===== src/rtl/control_sequencer_if.sv =====
// control_sequencer_if
//   Bundles the control unit's connection to the Datapath.
//   master : control unit side (reads IR/CON_FF/stop, drives every strobe).
//   slave  : Datapath side (drives IR/CON_FF/stop, receives every strobe).
//   Signals
//     IR, CON_FF, stop            Datapath/external -> control unit
//     *out (10)                   bus-drive selects
//     *in  (14)                   register load enables
//     Gra, Grb, Grc               register-field selects
//     IncPC, Read, Write          PC increment, memory strobes
//     alu_op [OPW-1:0]            ALU operation code
//     Run                         1 while an instruction is executing
interface control_sequencer_if #(
  parameter int OPW = 5
);
  logic [31:0]    IR;
  logic           CON_FF;
  logic           stop;

  logic           PCout, Zhighout, Zlowout, MDRout, HIout, LOout;
  logic           InPortout, Cout, BAout, Rout;

  logic           PCin, MARin, MDRin, IRin, Yin, HIin, LOin;
  logic           Zhighin, Zlowin, OutPortin, CONin, Rin;
  logic           InPortin, Cin;

  logic           Gra, Grb, Grc, IncPC, Read, Write;
  logic [OPW-1:0] alu_op;
  logic           Run;

  modport master (
    input  IR, CON_FF, stop,
    output PCout, Zhighout, Zlowout, MDRout, HIout, LOout,
           InPortout, Cout, BAout, Rout,
           PCin, MARin, MDRin, IRin, Yin, HIin, LOin,
           Zhighin, Zlowin, OutPortin, CONin, Rin, InPortin, Cin,
           Gra, Grb, Grc, IncPC, Read, Write, alu_op, Run
  );

  modport slave (
    output IR, CON_FF, stop,
    input  PCout, Zhighout, Zlowout, MDRout, HIout, LOout,
           InPortout, Cout, BAout, Rout,
           PCin, MARin, MDRin, IRin, Yin, HIin, LOin,
           Zhighin, Zlowin, OutPortin, CONin, Rin, InPortin, Cin,
           Gra, Grb, Grc, IncPC, Read, Write, alu_op, Run
  );
endinterface


===== src/rtl/control_sequencer.sv =====
// control_sequencer
//   Hardwired Mini-SRC control unit. A fixed three-step fetch (T0-T2) is
//   followed by opcode-dependent execute steps (T3-T7). Every strobe is a
//   Moore decode of (step, opcode); one step per clock.
//   Ports
//     clock  : single clock, rising edge
//     clear  : synchronous active-low reset
//     bus    : control_sequencer_if.master (IR/CON_FF/stop in, strobes out)
module control_sequencer #(
  parameter int OPW    = 5,
  parameter int NSTEPS = 8
) (
  input  logic                 clock,
  input  logic                 clear,
  control_sequencer_if.master  bus
);

  localparam int STEP_W = $clog2(NSTEPS);

  localparam logic [OPW-1:0] ALU_ADD = OPW'(3);

  // T-states share their encoding with the step index so the low bits
  // can be compared directly against an instruction's last step.
  typedef enum logic [3:0] {
    S_T0    = 4'd0,
    S_T1    = 4'd1,
    S_T2    = 4'd2,
    S_T3    = 4'd3,
    S_T4    = 4'd4,
    S_T5    = 4'd5,
    S_T6    = 4'd6,
    S_T7    = 4'd7,
    S_RESET = 4'd8,
    S_HALT  = 4'd9
  } state_t;

  typedef enum logic [3:0] {
    C_NONE, C_LD, C_LDI, C_ST, C_ALU, C_IMM, C_MULDIV, C_UNARY,
    C_BR, C_JR, C_IN, C_OUT, C_MFHI, C_MFLO, C_HALT
  } op_class_t;

  state_t          state, next_state;
  logic [OPW-1:0]  op;
  op_class_t       cls;
  logic            at_last;
  logic            unused_ir;

  assign op        = bus.IR[31 -: OPW];
  assign unused_ir = ^bus.IR[31-OPW:0];

  function automatic op_class_t classify(input logic [OPW-1:0] o);
    op_class_t c;
    c = C_NONE;
    if      (o == OPW'(0))                       c = C_LD;
    else if (o == OPW'(1))                       c = C_LDI;
    else if (o == OPW'(2))                       c = C_ST;
    else if (o >= OPW'(3)  && o <= OPW'(11))     c = C_ALU;
    else if (o >= OPW'(12) && o <= OPW'(14))     c = C_IMM;
    else if (o == OPW'(15) || o == OPW'(16))     c = C_MULDIV;
    else if (o == OPW'(17) || o == OPW'(18))     c = C_UNARY;
    else if (o == OPW'(19))                      c = C_BR;
    else if (o == OPW'(20))                      c = C_JR;
    else if (o == OPW'(22))                      c = C_IN;
    else if (o == OPW'(23))                      c = C_OUT;
    else if (o == OPW'(24))                      c = C_MFHI;
    else if (o == OPW'(25))                      c = C_MFLO;
    else if (o == OPW'(27))                      c = C_HALT;
    return c;
  endfunction

  // Index of the final step of each instruction class; T2 means the
  // instruction has no execute phase (nop, jal and unassigned opcodes).
  function automatic logic [STEP_W-1:0] last_step(input op_class_t c);
    logic [STEP_W-1:0] s;
    case (c)
      C_LD, C_ST:                s = STEP_W'(7);
      C_MULDIV, C_BR:            s = STEP_W'(6);
      C_LDI, C_ALU, C_IMM:       s = STEP_W'(5);
      C_UNARY:                   s = STEP_W'(4);
      C_JR, C_IN, C_OUT,
      C_MFHI, C_MFLO:            s = STEP_W'(3);
      default:                   s = STEP_W'(2);
    endcase
    return s;
  endfunction

  assign cls     = classify(op);
  assign at_last = (state <= S_T7) && (state[STEP_W-1:0] == last_step(cls));

  always_ff @(posedge clock) begin
    if (!clear) state <= S_RESET;
    else        state <= next_state;
  end

  always_comb begin
    next_state    = state;
    bus.PCout     = 1'b0;
    bus.Zhighout  = 1'b0;
    bus.Zlowout   = 1'b0;
    bus.MDRout    = 1'b0;
    bus.HIout     = 1'b0;
    bus.LOout     = 1'b0;
    bus.InPortout = 1'b0;
    bus.Cout      = 1'b0;
    bus.BAout     = 1'b0;
    bus.Rout      = 1'b0;
    bus.PCin      = 1'b0;
    bus.MARin     = 1'b0;
    bus.MDRin     = 1'b0;
    bus.IRin      = 1'b0;
    bus.Yin       = 1'b0;
    bus.HIin      = 1'b0;
    bus.LOin      = 1'b0;
    bus.Zhighin   = 1'b0;
    bus.Zlowin    = 1'b0;
    bus.OutPortin = 1'b0;
    bus.CONin     = 1'b0;
    bus.Rin       = 1'b0;
    bus.InPortin  = 1'b0;
    bus.Cin       = 1'b0;
    bus.Gra       = 1'b0;
    bus.Grb       = 1'b0;
    bus.Grc       = 1'b0;
    bus.IncPC     = 1'b0;
    bus.Read      = 1'b0;
    bus.Write     = 1'b0;
    bus.alu_op    = '0;
    bus.Run       = 1'b0;

    case (state)
      S_RESET: next_state = S_T0;
      S_HALT:  next_state = S_HALT;
      default: begin
        bus.Run = 1'b1;
        // The halt opcode is recognised at the end of fetch; stop is only
        // honoured once the current instruction has finished.
        if (state == S_T2 && cls == C_HALT) next_state = S_HALT;
        else if (at_last)                   next_state = bus.stop ? S_HALT : S_T0;
        else                                next_state = state_t'(state + 4'd1);
      end
    endcase

    case (state)
      S_T0: begin
        bus.PCout = 1'b1; bus.MARin = 1'b1; bus.IncPC = 1'b1; bus.Zlowin = 1'b1;
      end
      S_T1: begin
        bus.Zlowout = 1'b1; bus.PCin = 1'b1; bus.Read = 1'b1; bus.MDRin = 1'b1;
      end
      S_T2: begin
        bus.MDRout = 1'b1; bus.IRin = 1'b1;
      end
      S_T3: begin
        case (cls)
          C_LD, C_LDI, C_ST: begin
            bus.Grb = 1'b1; bus.BAout = 1'b1; bus.Yin = 1'b1;
          end
          C_ALU, C_IMM: begin
            bus.Grb = 1'b1; bus.Rout = 1'b1; bus.Yin = 1'b1;
          end
          C_MULDIV: begin
            bus.Gra = 1'b1; bus.Rout = 1'b1; bus.Yin = 1'b1;
          end
          C_UNARY: begin
            bus.Grb = 1'b1; bus.Rout = 1'b1; bus.alu_op = op; bus.Zlowin = 1'b1;
          end
          C_BR: begin
            bus.Gra = 1'b1; bus.Rout = 1'b1; bus.CONin = 1'b1;
          end
          C_JR: begin
            bus.Gra = 1'b1; bus.Rout = 1'b1; bus.PCin = 1'b1;
          end
          C_IN: begin
            bus.InPortout = 1'b1; bus.Gra = 1'b1; bus.Rin = 1'b1;
          end
          C_OUT: begin
            bus.Gra = 1'b1; bus.Rout = 1'b1; bus.OutPortin = 1'b1;
          end
          C_MFHI: begin
            bus.HIout = 1'b1; bus.Gra = 1'b1; bus.Rin = 1'b1;
          end
          C_MFLO: begin
            bus.LOout = 1'b1; bus.Gra = 1'b1; bus.Rin = 1'b1;
          end
          default: ;
        endcase
      end
      S_T4: begin
        case (cls)
          C_LD, C_LDI, C_ST: begin
            bus.Cout = 1'b1; bus.alu_op = ALU_ADD; bus.Zlowin = 1'b1;
          end
          C_ALU: begin
            bus.Grc = 1'b1; bus.Rout = 1'b1; bus.alu_op = op; bus.Zlowin = 1'b1;
          end
          C_IMM: begin
            bus.Cout = 1'b1; bus.alu_op = op; bus.Zlowin = 1'b1;
          end
          C_MULDIV: begin
            bus.Grb = 1'b1; bus.Rout = 1'b1; bus.alu_op = op;
            bus.Zhighin = 1'b1; bus.Zlowin = 1'b1;
          end
          C_UNARY: begin
            bus.Zlowout = 1'b1; bus.Gra = 1'b1; bus.Rin = 1'b1;
          end
          C_BR: begin
            bus.PCout = 1'b1; bus.Yin = 1'b1;
          end
          default: ;
        endcase
      end
      S_T5: begin
        case (cls)
          C_LD, C_ST: begin
            bus.Zlowout = 1'b1; bus.MARin = 1'b1;
          end
          C_LDI, C_ALU, C_IMM: begin
            bus.Zlowout = 1'b1; bus.Gra = 1'b1; bus.Rin = 1'b1;
          end
          C_MULDIV: begin
            bus.Zlowout = 1'b1; bus.LOin = 1'b1;
          end
          C_BR: begin
            bus.Cout = 1'b1; bus.alu_op = ALU_ADD; bus.Zlowin = 1'b1;
          end
          default: ;
        endcase
      end
      S_T6: begin
        case (cls)
          C_LD: begin
            bus.Read = 1'b1; bus.MDRin = 1'b1;
          end
          C_ST: begin
            bus.Gra = 1'b1; bus.Rout = 1'b1; bus.MDRin = 1'b1;
          end
          C_MULDIV: begin
            bus.Zhighout = 1'b1; bus.HIin = 1'b1;
          end
          C_BR: begin
            // Branch target is committed only when the condition flop is set.
            bus.Zlowout = 1'b1; bus.PCin = bus.CON_FF;
          end
          default: ;
        endcase
      end
      S_T7: begin
        case (cls)
          C_LD: begin
            bus.MDRout = 1'b1; bus.Gra = 1'b1; bus.Rin = 1'b1;
          end
          C_ST: bus.Write = 1'b1;
          default: ;
        endcase
      end
      default: ;
    endcase
  end

endmodule


===== src/flat_wrapper.sv =====
// flat-port wrapper written by rule: the top's interface ports become plain ports
module control_sequencer_flat 
#(
  parameter int OPW    = 5,
  parameter int NSTEPS = 8
)
  (clock, clear, bus_IR, bus_CON_FF, bus_stop, bus_PCout, bus_Zhighout, bus_Zlowout, bus_MDRout, bus_HIout, bus_LOout, bus_InPortout, bus_Cout, bus_BAout, bus_Rout, bus_PCin, bus_MARin, bus_MDRin, bus_IRin, bus_Yin, bus_HIin, bus_LOin, bus_Zhighin, bus_Zlowin, bus_OutPortin, bus_CONin, bus_Rin, bus_InPortin, bus_Cin, bus_Gra, bus_Grb, bus_Grc, bus_IncPC, bus_Read, bus_Write, bus_alu_op, bus_Run);
  control_sequencer_if #(.OPW(OPW)) bus_i ();
  input  logic clock;
  input  logic clear;
  input wire logic [$bits(bus_i.IR)-1:0] bus_IR;
  input wire logic [$bits(bus_i.CON_FF)-1:0] bus_CON_FF;
  input wire logic [$bits(bus_i.stop)-1:0] bus_stop;
  output wire logic [$bits(bus_i.PCout)-1:0] bus_PCout;
  output wire logic [$bits(bus_i.Zhighout)-1:0] bus_Zhighout;
  output wire logic [$bits(bus_i.Zlowout)-1:0] bus_Zlowout;
  output wire logic [$bits(bus_i.MDRout)-1:0] bus_MDRout;
  output wire logic [$bits(bus_i.HIout)-1:0] bus_HIout;
  output wire logic [$bits(bus_i.LOout)-1:0] bus_LOout;
  output wire logic [$bits(bus_i.InPortout)-1:0] bus_InPortout;
  output wire logic [$bits(bus_i.Cout)-1:0] bus_Cout;
  output wire logic [$bits(bus_i.BAout)-1:0] bus_BAout;
  output wire logic [$bits(bus_i.Rout)-1:0] bus_Rout;
  output wire logic [$bits(bus_i.PCin)-1:0] bus_PCin;
  output wire logic [$bits(bus_i.MARin)-1:0] bus_MARin;
  output wire logic [$bits(bus_i.MDRin)-1:0] bus_MDRin;
  output wire logic [$bits(bus_i.IRin)-1:0] bus_IRin;
  output wire logic [$bits(bus_i.Yin)-1:0] bus_Yin;
  output wire logic [$bits(bus_i.HIin)-1:0] bus_HIin;
  output wire logic [$bits(bus_i.LOin)-1:0] bus_LOin;
  output wire logic [$bits(bus_i.Zhighin)-1:0] bus_Zhighin;
  output wire logic [$bits(bus_i.Zlowin)-1:0] bus_Zlowin;
  output wire logic [$bits(bus_i.OutPortin)-1:0] bus_OutPortin;
  output wire logic [$bits(bus_i.CONin)-1:0] bus_CONin;
  output wire logic [$bits(bus_i.Rin)-1:0] bus_Rin;
  output wire logic [$bits(bus_i.InPortin)-1:0] bus_InPortin;
  output wire logic [$bits(bus_i.Cin)-1:0] bus_Cin;
  output wire logic [$bits(bus_i.Gra)-1:0] bus_Gra;
  output wire logic [$bits(bus_i.Grb)-1:0] bus_Grb;
  output wire logic [$bits(bus_i.Grc)-1:0] bus_Grc;
  output wire logic [$bits(bus_i.IncPC)-1:0] bus_IncPC;
  output wire logic [$bits(bus_i.Read)-1:0] bus_Read;
  output wire logic [$bits(bus_i.Write)-1:0] bus_Write;
  output wire logic [$bits(bus_i.alu_op)-1:0] bus_alu_op;
  output wire logic [$bits(bus_i.Run)-1:0] bus_Run;
  assign bus_i.IR = bus_IR;
  assign bus_i.CON_FF = bus_CON_FF;
  assign bus_i.stop = bus_stop;
  assign bus_PCout = bus_i.PCout;
  assign bus_Zhighout = bus_i.Zhighout;
  assign bus_Zlowout = bus_i.Zlowout;
  assign bus_MDRout = bus_i.MDRout;
  assign bus_HIout = bus_i.HIout;
  assign bus_LOout = bus_i.LOout;
  assign bus_InPortout = bus_i.InPortout;
  assign bus_Cout = bus_i.Cout;
  assign bus_BAout = bus_i.BAout;
  assign bus_Rout = bus_i.Rout;
  assign bus_PCin = bus_i.PCin;
  assign bus_MARin = bus_i.MARin;
  assign bus_MDRin = bus_i.MDRin;
  assign bus_IRin = bus_i.IRin;
  assign bus_Yin = bus_i.Yin;
  assign bus_HIin = bus_i.HIin;
  assign bus_LOin = bus_i.LOin;
  assign bus_Zhighin = bus_i.Zhighin;
  assign bus_Zlowin = bus_i.Zlowin;
  assign bus_OutPortin = bus_i.OutPortin;
  assign bus_CONin = bus_i.CONin;
  assign bus_Rin = bus_i.Rin;
  assign bus_InPortin = bus_i.InPortin;
  assign bus_Cin = bus_i.Cin;
  assign bus_Gra = bus_i.Gra;
  assign bus_Grb = bus_i.Grb;
  assign bus_Grc = bus_i.Grc;
  assign bus_IncPC = bus_i.IncPC;
  assign bus_Read = bus_i.Read;
  assign bus_Write = bus_i.Write;
  assign bus_alu_op = bus_i.alu_op;
  assign bus_Run = bus_i.Run;
  control_sequencer #(.OPW(OPW), .NSTEPS(NSTEPS)) u_core (.clock(clock), .clear(clear), .bus(bus_i));
endmodule

===== config.mk =====
export PLATFORM = ihp-sg13g2
export DESIGN_NAME = control_sequencer_flat
export DESIGN_NICKNAME = d
export VERILOG_FILES = /design/src/rtl/control_sequencer_if.sv /design/src/rtl/control_sequencer.sv /design/src/flat_wrapper.sv
export SDC_FILE = /design/constraint.sdc
export NUM_CORES = 1
export LEC_CHECK = 0
export BUFFER_PORTS_ARGS = -buffer_cell sg13g2_buf_4
export CORE_ASPECT_RATIO = 0.75
export CORE_MARGIN = 24
export CORE_UTILIZATION = 40
export CTS_CLUSTER_SIZE = 4
export DETAILED_ROUTE_END_ITERATION = 7
export PLACE_DENSITY = 0.74
export SYNTH_ARGS = -nofsm -noshare
export SYNTH_HDL_FRONTEND = slang
export SYNTH_SLANG_ARGS = --single-unit

===== constraint.sdc =====
create_clock -name clock -period 1 [get_ports clock]
set_input_delay 0.05 -clock clock [delete_from_list [all_inputs] [get_ports clock]]
set_output_delay 0.05 -clock clock [all_outputs]
set_load 0.02 [all_outputs]

Word level (Yosys, flattened, before mapping) --
Memory sizes are Yosys's and may differ from the RTL's. Index checks and enable logic that the tools add are counted.
Word-level totals: bits in registers 4, latch bits 0, bits in writable memories 0, memory bits (read-only) 48, bits of input ports 36, output and inout port bits 36, word-level logic and storage cells 137, memories 1
Cells by class: $add $sub $neg 1, multipliers 0, divide/modulo/power cells 0, order comparisons 5, equality and inequality tests 37, shift-type cells 0, mux-type cells 72, bitwise operators 0, reduce and logical (&&, ||, !) cells 20
Memories:
- (name not given) | depth 16, width 3, rd ports 1, clocked after memory_dff 0, wr ports 0, RTL line control_sequencer.sv:75 | case (c)
Operators with widths (number):
- $mux 4 | 17
- $eq 5x5->1 const B | 10
- $eq 4x4->1 const B | 9
- $mux 1 | 36
- $eq 4x3->1 const B | 8
- $eq 4x2->1 const B | 4
- $pmux 1 s2 | 8
- $pmux 5 s3 | 1
- $reduce_or 7->1 | 2
- $pmux 1 s4 | 3
- $reduce_or 3->1 | 4
- $reduce_or 6->1 | 2
- $le 5x4->1 const B | 2
- $pmux 5 s2 | 1
- $eq 4x1->1 const B | 2
- $pmux 4 s2 | 1
- $pmux 1 s3 | 2
- $reduce_or 2->1 | 3
- $eq 5x1->1 const B | 1
- $eq 5x2->1 const B | 1
- $eq 5x4->1 const B | 1
- $ge 5x2->1 const B | 1
- $ge 5x4->1 const B | 1
- $logic_not 5->1 | 1
- 10 further kinds | 14

Longest topological paths before layout --
Gate-level depths: netlist of the first run. An unclocked memory read counts as a cell.
depth after elaboration 21, gate-level depth with buffers 8, mapped depth without buffers 6

Worst setup path before layout of the first run --
OpenSTA, ideal clock, no wires.
kind register to output, from register u_core.state[0], to output port bus_Gra, arrival 1237 ps, data required time 950 ps, path slack -287 ps, stages on the path, launching flop included 8, cells stage by stage dfrbpq_1 buf_8 nand2_1 nor2_2 nand2_1 nor3_1 or4_1 nand3b_1
On the way: longest elaborated chain between the ends 2, elaborated cells on any way between the ends 6, classes of those cells eq/ne: 5; mux: 1
RTL lines:
- from (decl) | RTL line control_sequencer.sv:42 | state_t state, next_state;
- from (signal assigned) | RTL line control_sequencer.sv:92 | else state <= next_state;
- $eq 4x3->1 / $eq 4x2->1 (equally long branches) | RTL line control_sequencer.sv:143 | case (state)
- $pmux 1 s5 * | RTL line control_sequencer.sv:143
- to (decl) | RTL line flat_wrapper.sv:38 | output wire logic [$bits(bus_i.Gra)-1:0] bus_Gra;
Every way passes the cells marked *; elsewhere a longest branch is shown, timed or not.

Worst setup path after layout of the first run --
from register u_core.state[0], to output port bus_MDRin
On the way: longest elaborated chain between the ends 2, elaborated cells on any way between the ends 3, classes of those cells eq/ne: 2; mux: 1
RTL lines:
- $eq 4x3->1 / $eq 4x1->1 (equally long branches) | RTL line control_sequencer.sv:143
- $pmux 1 s2 * | RTL line control_sequencer.sv:143
- to (decl) | RTL line flat_wrapper.sv:26 | output wire logic [$bits(bus_i.MDRin)-1:0] bus_MDRin;
Marked as above.

==> flow_summary.ini, run 1 <==
[outcome]
status = finished with violations
violations = negative setup slack

[pwr]
p_sw_frac = 0.408
p_seq_frac = 0.224
peakVddDrop_mv = 7.80
p_int_w = 0.000690
p_sw_w = 0.000476
leakage_nw = 88.7
p_total_w = 0.00117
power_frac_comb = 0.634
p_per_area_nw_per_um2 = 284
clkPwrFrac = 0.142

[timing]
setup-tns-final_ns = -9.55
worstMarginPinSlew_ns = 0.264
maxClockFrequency_ghz = 0.716
clock-skew-final_ns = 0.00155
holdWs_ns = 0.0803
setup_viol = 37
finalMaxSlewViolations = 0
drv_fanout = 0
rsz0062_at_grt = yes
layout_setup_ws_ns = -0.398
min_period_ns = 1.40
hold_viol = 0
maxSlewHeadroom = 0.895
finalCritPeriodShare = 1.40

[worst_setup_path]
rr_endpoint = u_core.state[0]
worstPathArrival_ns = 1.35
slowest_stage = dfrbpq_2
path_max_fanout = 4
crit_required_ns = 0.95
cp-start-kind = flop
endpoint = bus_MDRin
regToRegSetupSlack_ns = -0.25
reg2reg_depth = 9
cp-startpoint = u_core.state[0]
r2r_start = u_core.state[2]
path_cells = buf_2, buf_1, nand2b_1, nor2_2, buf_2, nand3_1, buf_4, o21ai_1, buf_4
critPathKind = flop to output pin
critPathMaxStageDelay_ns = 0.21
cp-end-kind = output pin

[global_routing]
grt_max_degree = 9
grt_pass1_wl_um = 13100
grt_pass1_vias = 2023
antenna_found_initial = 0
grt-ovfl-total = 0
track_usage = 0.0777

[layout]
reg_top3 = u_core.state (4)
design_area_um2 = 4110
final_nets = 404
largest_reg_flops = 4
drive_gt1_frac = 0.388
area_growth_pct = 98.5
nFillCells = 159
top_register = u_core.state
diodes = 0

[floorplanning]
core-area_um2 = 4710
dieArea_um2 = 14500
dieWidth_um = 131
tapCellCount = 0
die_y_um = 110
ios = 72
num_rows = 15
start_util = 0.440

[synthesis]
yosys_warnings = 1
synth-seq-cells = 4
avgSynthCellArea_um2 = 10.0
synth_cells = 206
ys_seq_area_frac = 0.0947
netlist_area_um2 = 2070
yosysUniqueCellTypes = 34

[worst_hold_path]
min_path_type = input port to flop

[clock_tree]
clock_latency_ns = 0.16
cts_inserted_buffers = 3
cts_hold_buf = 0
cts_tree = done
clk_pin_slew_worst_paths_ns = 0.03
cts.path.max_buffers = 2
clock_sinks = 4
root_buffer = buf_4
htree_levels = 1

[placement]
hpwlAfterDp_um = 5950
place_area_um2 = 3170
port_buffers = 42
gp_congestion = 0.506

[routing]
ant_nets = 0
wl_per_cell_um = 31.0
drcViolationCount = 0
metal2_length_um = 4780
via_count = 2472
top_layer = Metal5
dr.pass1.iters = 4
routed-wl-metal4_um = 2060
drt_iter0_markers = 416
routed_wl_um = 11400
viasPerCell = 6.75
dr_wl_metal3_um = 4440

[flow_run]
drv_cap = 0
metrics by stage:
stage / utilization / worst slack, ns / instances
2_1_floorplan: - / -0.118 / 210
3_3_place_gp: 0.674 / -0.0677 / 322
3_5_place_dp: 0.674 / -0.118 / 322
4_1_cts: 0.793 / -0.221 / 347
5_1_grt: 0.873 / -0.459 / 366
6_report: 0.873 / -0.398 / 366
critical path: cells and delay by family (launching register included):
family	cells	cell delay [ns]
flip-flops	1	0.21
AND/OR/NAND/NOR	3	0.35
buffers and inverters	5	0.56
AO/OA/AOI/OAI	1	0.07
power by group through the flow:
stage / logic [W] / registers, W / clock network (W)
2_1_floorplan: 0.000299 / 0.000248 / 0
3_3_place_gp: 0.000492 / 0.000248 / 0
3_5_place_dp: 0.000497 / 0.000251 / 0
4_1_cts: 0.000587 / 0.000256 / 0.000154
5_1_grt: 0.000778 / 0.000263 / 0.000173
6_report: 0.000739 / 0.000261 / 0.000165
per-layer routing:
layer   vias to the layer above  track usage
Metal1                     1027            -
Metal2                     1126        0.192
Metal3                      303        0.116
Metal4                       16       0.0139
Metal5                        -            0
how the worst min path moves through the flow:
stage	from	to	slack (ns)	depth (start not counted)
after floorplan	clear	u_core.state[3]	0.13	1
after global routing	clear	u_core.state[2]	0.08	3
after global placement	clear	u_core.state[3]	0.22	2
after detailed placement	clear	u_core.state[3]	0.21	2
final	clear	u_core.state[3]	0.08	2
after CTS	clear	u_core.state[3]	0.06	2
cells in the mapped netlist:
cell type	instances	area, um2
a21o_1	4	50.8
a21oi_1	18	163
a221oi_1	1	14.5
a22oi_1	4	43.4
and2_1	6	54.4
and3_1	2	25.4
and4_1	2	29.0
buf_1	8	58.1
buf_2	4	36.3
buf_4	2	29.0
buf_8	4	94.3
dfrbpq_1	4	196
inv_1	10	54.4
inv_2	1	7.26
mux2_1	1	18.1
nand2_1	23	167
nand2b_1	9	81.6
nand3_1	10	90.7
nand3b_1	1	12.7
nand4_1	5	54.4
nor2_1	24	174
nor2_2	2	21.8
nor2b_1	8	72.6
nor3_1	12	109
nor3_2	1	16.3
nor4_1	2	21.8
nor4_2	1	21.8
o21ai_1	25	227
or2_1	6	54.4
or3_1	1	12.7
or4_1	2	29.0
tiehi	1	7.26
tielo	1	7.26
xnor2_1	1	14.5
what timing repair did:
item | in CTS | in global routing
pin swaps | 39 | 35
gates resized for setup | 69 | 48
endpoints found under the setup margin | 37 | 37
setup buffers | 28 | 29
cell families after synthesis:
| group | count (synthesis) | synth area share |
|---|---|---|
| AND/OR/NAND/NOR | 117 | 0.507 |
| XOR/XNOR | 1 | 0.00701 |
| AO/OA/AOI/OAI | 52 | 0.241 |
| buffers and inverters | 29 | 0.135 |
| other | 2 | 0.00701 |
| multiplexers | 1 | 0.00876 |
| flip-flops | 4 | 0.0947 |
cell usage in the layout, fill, tap and decap left out:
cell / netlist / final
buf_1: 8 / 84
buf_2: 4 / 31
buf_4: 2 / 30
buf_8: 4 / 29
o21ai_1: 25 / 25
nand2_1: 23 / 16
nor2_2: 2 / 15
a21oi_1: 18 / 13
nor2_1: 24 / 11
nand3_1: 10 / 10
nand2_2: 0 / 7
inv_1: 10 / 7
nand2b_1: 9 / 7
nor3_2: 1 / 7
and2_1: 6 / 6
nor3_1: 12 / 6
nor2b_1: 8 / 5
or2_1: 6 / 5
a21oi_2: 0 / 5
nand4_1: 5 / 5
a21o_1: 4 / 4
a22oi_1: 4 / 4
dfrbpq_2: 0 / 4
tiehi: 1 / 4
nor2b_2: 0 / 3
nor4_2: 1 / 3
inv_2: 1 / 2
nand2b_2: 0 / 2
and4_1: 2 / 2
or4_1: 2 / 2
and3_1: 2 / 2
tielo: 1 / 2
inv_8: 0 / 1
or2_2: 0 / 1
inv_4: 0 / 1
xnor2_1: 1 / 1
or3_1: 1 / 1
nand3b_1: 1 / 1
a221oi_1: 1 / 1
mux2_2: 0 / 1
final cells by class:
class / instances / area [um2] / area share
Multi-Input combinational cell: 171 / 1770 / 0.431
Sequential cell: 4 / 203 / 0.0494
Clock buffer: 3 / 43.5 / 0.0106
Tie cell: 6 / 43.5 / 0.0106
Inverter: 11 / 81.6 / 0.0199
Timing Repair Buffer: 171 / 1970 / 0.479
Note: power is estimated with default switching activity, not from simulation.
==> inputs of run 2 (changes only) <==
--- a/config.mk
+++ b/config.mk
@@ -9,6 +9,7 @@
 export CORE_ASPECT_RATIO = 0.75
 export CORE_MARGIN = 24
 export CORE_UTILIZATION = 40
+export CTS_BUF_LIST = sg13g2_buf_8
 export CTS_CLUSTER_SIZE = 4
 export DETAILED_ROUTE_END_ITERATION = 7
 export PLACE_DENSITY = 0.74
==> flow_summary.ini, run 2 (synthesis gave the netlist of run 1 again) <==
[floorplanning]
num_rows = 15
core-area_um2 = 4710
tapCellCount = 0
die_y_um = 110
dieArea_um2 = 14500
ios = 72
dieWidth_um = 131
start_util = 0.440

[timing]
rsz0062_at_grt = yes
setup_viol = 34
drv_fanout = 0
clock-skew-final_ns = 0.000663
finalCritPeriodShare = 1.27
holdWs_ns = 0.105
layout_setup_ws_ns = -0.275
hold_viol = 0
finalMaxSlewViolations = 0
maxClockFrequency_ghz = 0.785
worstMarginPinSlew_ns = 0.223
min_period_ns = 1.27
maxSlewHeadroom = 0.911
setup-tns-final_ns = -5.57

[global_routing]
antenna_found_initial = 0
grt-ovfl-total = 0
grt_pass1_vias = 1943
grt_max_degree = 9
track_usage = 0.0730
grt_pass1_wl_um = 12400

[pwr]
p_per_area_nw_per_um2 = 303
clkPwrFrac = 0.234
p_sw_frac = 0.361
power_frac_comb = 0.545
leakage_nw = 94.1
p_int_w = 0.000746
peakVddDrop_mv = 3.96
p_sw_w = 0.000422
p_total_w = 0.00117
p_seq_frac = 0.221

[routing]
wl_per_cell_um = 26.0
drt_iter0_markers = 308
via_count = 2146
drcViolationCount = 0
routed-wl-metal4_um = 1020
viasPerCell = 6.15
metal2_length_um = 4260
dr.pass1.iters = 4
ant_nets = 0
dr_wl_metal3_um = 3800
routed_wl_um = 9080

[layout]
final_nets = 387
drive_gt1_frac = 0.347
largest_reg_flops = 4
area_growth_pct = 86.2
final_cell_mix = 80 x buf_1, 28 x buf_4, 25 x o21ai_1, 25 x buf_8, 24 x buf_2
final_common_cell = buf_1
top_register = u_core.state
diodes = 0
nFillCells = 200
reg_top3 = u_core.state (4)
final_core_util = 0.819

[outcome]
violations = negative setup slack
status = finished with violations

[worst_setup_path]
critPathMaxStageDelay_ns = 0.21
path_max_fanout = 8
crit_required_ns = 0.95
r2r_start = u_core.state[2]
regToRegSetupSlack_ns = -0.21
worstPathArrival_ns = 1.22
path_cells = nand2b_2, buf_1, or2_2, nor3_1, a21oi_1, o21ai_1, buf_4
critPathKind = flop to output pin
path_buf_inv = 2
slowest_stage = or2_2
cp-start-kind = flop
cp-end-kind = output pin
rr_endpoint = u_core.state[2]
reg2reg_depth = 8
critical-path-top-delay-family = simple AND/OR/NAND/NOR gates

[clock_tree]
cts_inserted_buffers = 3
htree_levels = 1
clk_pin_slew_worst_paths_ns = 0.02
clock_latency_ns = 0.12
cts_tree = done
cts.path.max_buffers = 2
root_buffer = buf_8
clock_sinks = 4

[flow_run]
drv_cap = 0

[placement]
place_ws_ns = -0.118
gp_congestion = 0.506
hpwlAfterDp_um = 5950
port_buffers = 42

[worst_hold_path]
min_from = clear
min_to = u_core.state[3]
min_delay_path_depth = 2
min_path_type = input port to flop
## run 2: changes by cell type in the layout (fill, tap and decap cells not counted), sizes merged
cell  delta
buf     -17
## run 2: metrics by stage
stage               std cells  cell area (um2)
global placement          322             3170
finish                    349             3860
global route              349             3860
CTS                       340             3630
floorplan                 210             2140
detailed placement        322             3170
## run 2: worst max path at each step
stage                    start  depth (start not counted)           to  slack, ns
3_5_place_dp   u_core.state[1]                          8  bus_Zlowout      -0.12
4_1_cts        u_core.state[0]                          9  bus_Zlowout      -0.18
3_3_place_gp   u_core.state[1]                          8      bus_Gra      -0.07
5_1_grt        u_core.state[3]                          7  bus_Zlowout      -0.34
6_report       u_core.state[3]                          7  bus_Zlowout      -0.27
2_1_floorplan  u_core.state[3]                          7      bus_Gra      -0.12
## run 2: what timing repair did
action                     CTS  global route
resized for setup           56            31
setup buffers               20            16
setup endpoints to repair   35            37
hold buffers                 0             0
pin swaps                   34            25
## run 2: power by group through the flow
| stage | combinational (W) | sequential (W) | clock, W |
|---|---|---|---|
| final | 0.000636 | 0.000258 | 0.000274 |
| after global routing | 0.000681 | 0.000260 | 0.000284 |
| after CTS | 0.000550 | 0.000255 | 0.000277 |
| after detailed placement | 0.000497 | 0.000251 | 0 |
| after global placement | 0.000492 | 0.000248 | 0 |
| after floorplan | 0.000299 | 0.000248 | 0 |
## run 2: metal layers
metal   track usage  share of wire  up-vias
Metal4       0.0158           0.11        0
Metal3        0.110           0.42      177
Metal5            0              0        -
Metal2        0.176           0.47      978
Metal1            -              -      991
## run 2: layout make-up
type / count / area (um2) / share of cell area
multi-input cells: 171 / 1740 / 0.451
repair buffers: 154 / 1720 / 0.447
flip-flops and latches: 4 / 203 / 0.0527
inverters: 11 / 74.4 / 0.0193
clock buffers: 3 / 70.8 / 0.0184
tie cells: 6 / 43.5 / 0.0113
==> inputs of run 3 (changes only) <==
--- a/config.mk
+++ b/config.mk
@@ -9,7 +9,7 @@
 export CORE_ASPECT_RATIO = 0.75
 export CORE_MARGIN = 24
 export CORE_UTILIZATION = 40
-export CTS_BUF_LIST = sg13g2_buf_8
+export CTS_BUF_LIST = sg13g2_buf_16
 export CTS_CLUSTER_SIZE = 4
 export DETAILED_ROUTE_END_ITERATION = 7
 export PLACE_DENSITY = 0.74
==> flow_summary.ini, run 3 (synthesis gave the netlist of run 1 again) <==
[timing]
layout_setup_ws_ns = -0.279
setup-tns-final_ns = -5.49
maxSlewHeadroom = 0.910
worstMarginPinSlew_ns = 0.226
rsz0062_at_grt = yes
drv_fanout = 0
finalCritPeriodShare = 1.28
clock-skew-final_ns = 0.000914
setup_viol = 35
maxClockFrequency_ghz = 0.782
finalMaxSlewViolations = 0
min_period_ns = 1.28
hold_viol = 0

[global_routing]
grt_pass1_wl_um = 12500
grt_pass1_vias = 1946
antenna_found_initial = 0
grt-ovfl-total = 0
track_usage = 0.0749
grt_max_degree = 9

[routing]
dr.pass1.iters = 4
drt_iter0_markers = 382
drcViolationCount = 0
routed-wl-metal4_um = 1470
viasPerCell = 6.41
dr_wl_metal3_um = 4130
ant_nets = 0
wl_per_cell_um = 28.6
metal2_length_um = 4410
via_count = 2256
routed_wl_um = 10100

[floorplanning]
start_util = 0.440
die_y_um = 110
dieArea_um2 = 14500
dieWidth_um = 131
num_rows = 15
ios = 72
core-area_um2 = 4710
tapCellCount = 0

[layout]
final_common_cell = buf_1
drive_gt1_frac = 0.392
top_register = u_core.state
area_growth_pct = 96.7
seqCellArea_um2 = 203
reg_top3 = u_core.state (4)
final_core_util = 0.865
layout.cells.non_filler = 352
final_cell_mix = 71 x buf_1, 31 x buf_2, 28 x buf_8, 27 x buf_4, 25 x o21ai_1
final_nets = 390
diodes = 0
largest_reg_flops = 4
nFillCells = 154
multi_input_area_um2 = 1770

[worst_setup_path]
worstPathArrival_ns = 1.23
path_max_fanout = 4
cp-start-kind = flop
crit_required_ns = 0.95
cp-end-kind = output pin
critPathKind = flop to output pin

[pwr]
peakVddDrop_mv = 2.86
leakage_nw = 94.3
p_total_w = 0.00147
p_per_area_nw_per_um2 = 361

[clock_tree]
clock_sinks = 4
cts_inserted_buffers = 3
cts_tree = done
root_buffer = buf_16
cts.path.max_buffers = 2
clock_latency_ns = 0.12
clk_pin_slew_worst_paths_ns = 0.02
htree_levels = 1
cts_hold_buf = 0

[flow_run]
drv_cap = 0

[placement]
gp_congestion = 0.506
port_buffers = 42
numPlacedInstances = 322
place_ws_ns = -0.118
hpwlAfterDp_um = 5950

[outcome]
violations = negative setup slack
status = finished with violations

[worst_hold_path]
min_path_type = input port to flop
## run 3: cell count changes in the layout (fill, tap and decap cells not counted), sizes merged
| cell | change |
|---|---|
| buf | +3 |
## run 3: per-stage QoR
stage	instance area [um2]	hold WS (ns)
2_1_floorplan	2140	0.131
3_5_place_dp	3170	0.212
6_report	4070	0.119
4_1_cts	3690	0.102
5_1_grt	4070	0.114
3_3_place_gp	3170	0.216
## run 3: timing repair
action	CTS	global route
pin swaps	33	34
setup buffers	22	22
setup endpoints to repair	35	37
resized for setup	55	54
## run 3: critical path, stage by stage (launching register included)
cell and delay [ns]:
dfrbpq_2 0.19, nand2b_2 0.11, buf_2 0.08, buf_1 0.08, or3_1 0.11, a21oi_1 0.06, or4_1 0.23, nand3b_1 0.13
buf_4 0.12
## run 3: cell type report
type,instances,share of cell area
Timing Repair Buffer,157,0.454
Multi-Input combinational cell,171,0.434
Sequential cell,4,0.0499
Clock buffer,3,0.0334
Inverter,11,0.0183
Tie cell,6,0.0107
## run 3: layer usage
metal,up-vias,track usage,part of all wire
Metal1,997,-,-
Metal2,1021,0.191,0.44
Metal3,228,0.117,0.41
Metal4,10,0.000951,0.15
Metal5,-,0,0.0051
## run 3: worst paths after layout
path                   startpoint              end  slack [ns]  cells past startpoint
setup / recovery  u_core.state[3]          bus_Gra       -0.28                      8
hold / removal              clear  u_core.state[3]        0.12                      2
setup reg to reg  u_core.state[2]  u_core.state[2]       -0.20                      8
hold reg to reg   u_core.state[1]  u_core.state[1]        0.47                      3
## run 3: power breakdown
part           total (W)  switching, W  internal, W
Sequential      0.000260     0.0000162     0.000244
Clock           0.000538      0.000103     0.000435
Combinational   0.000674      0.000367     0.000307
Total            0.00147      0.000486     0.000986
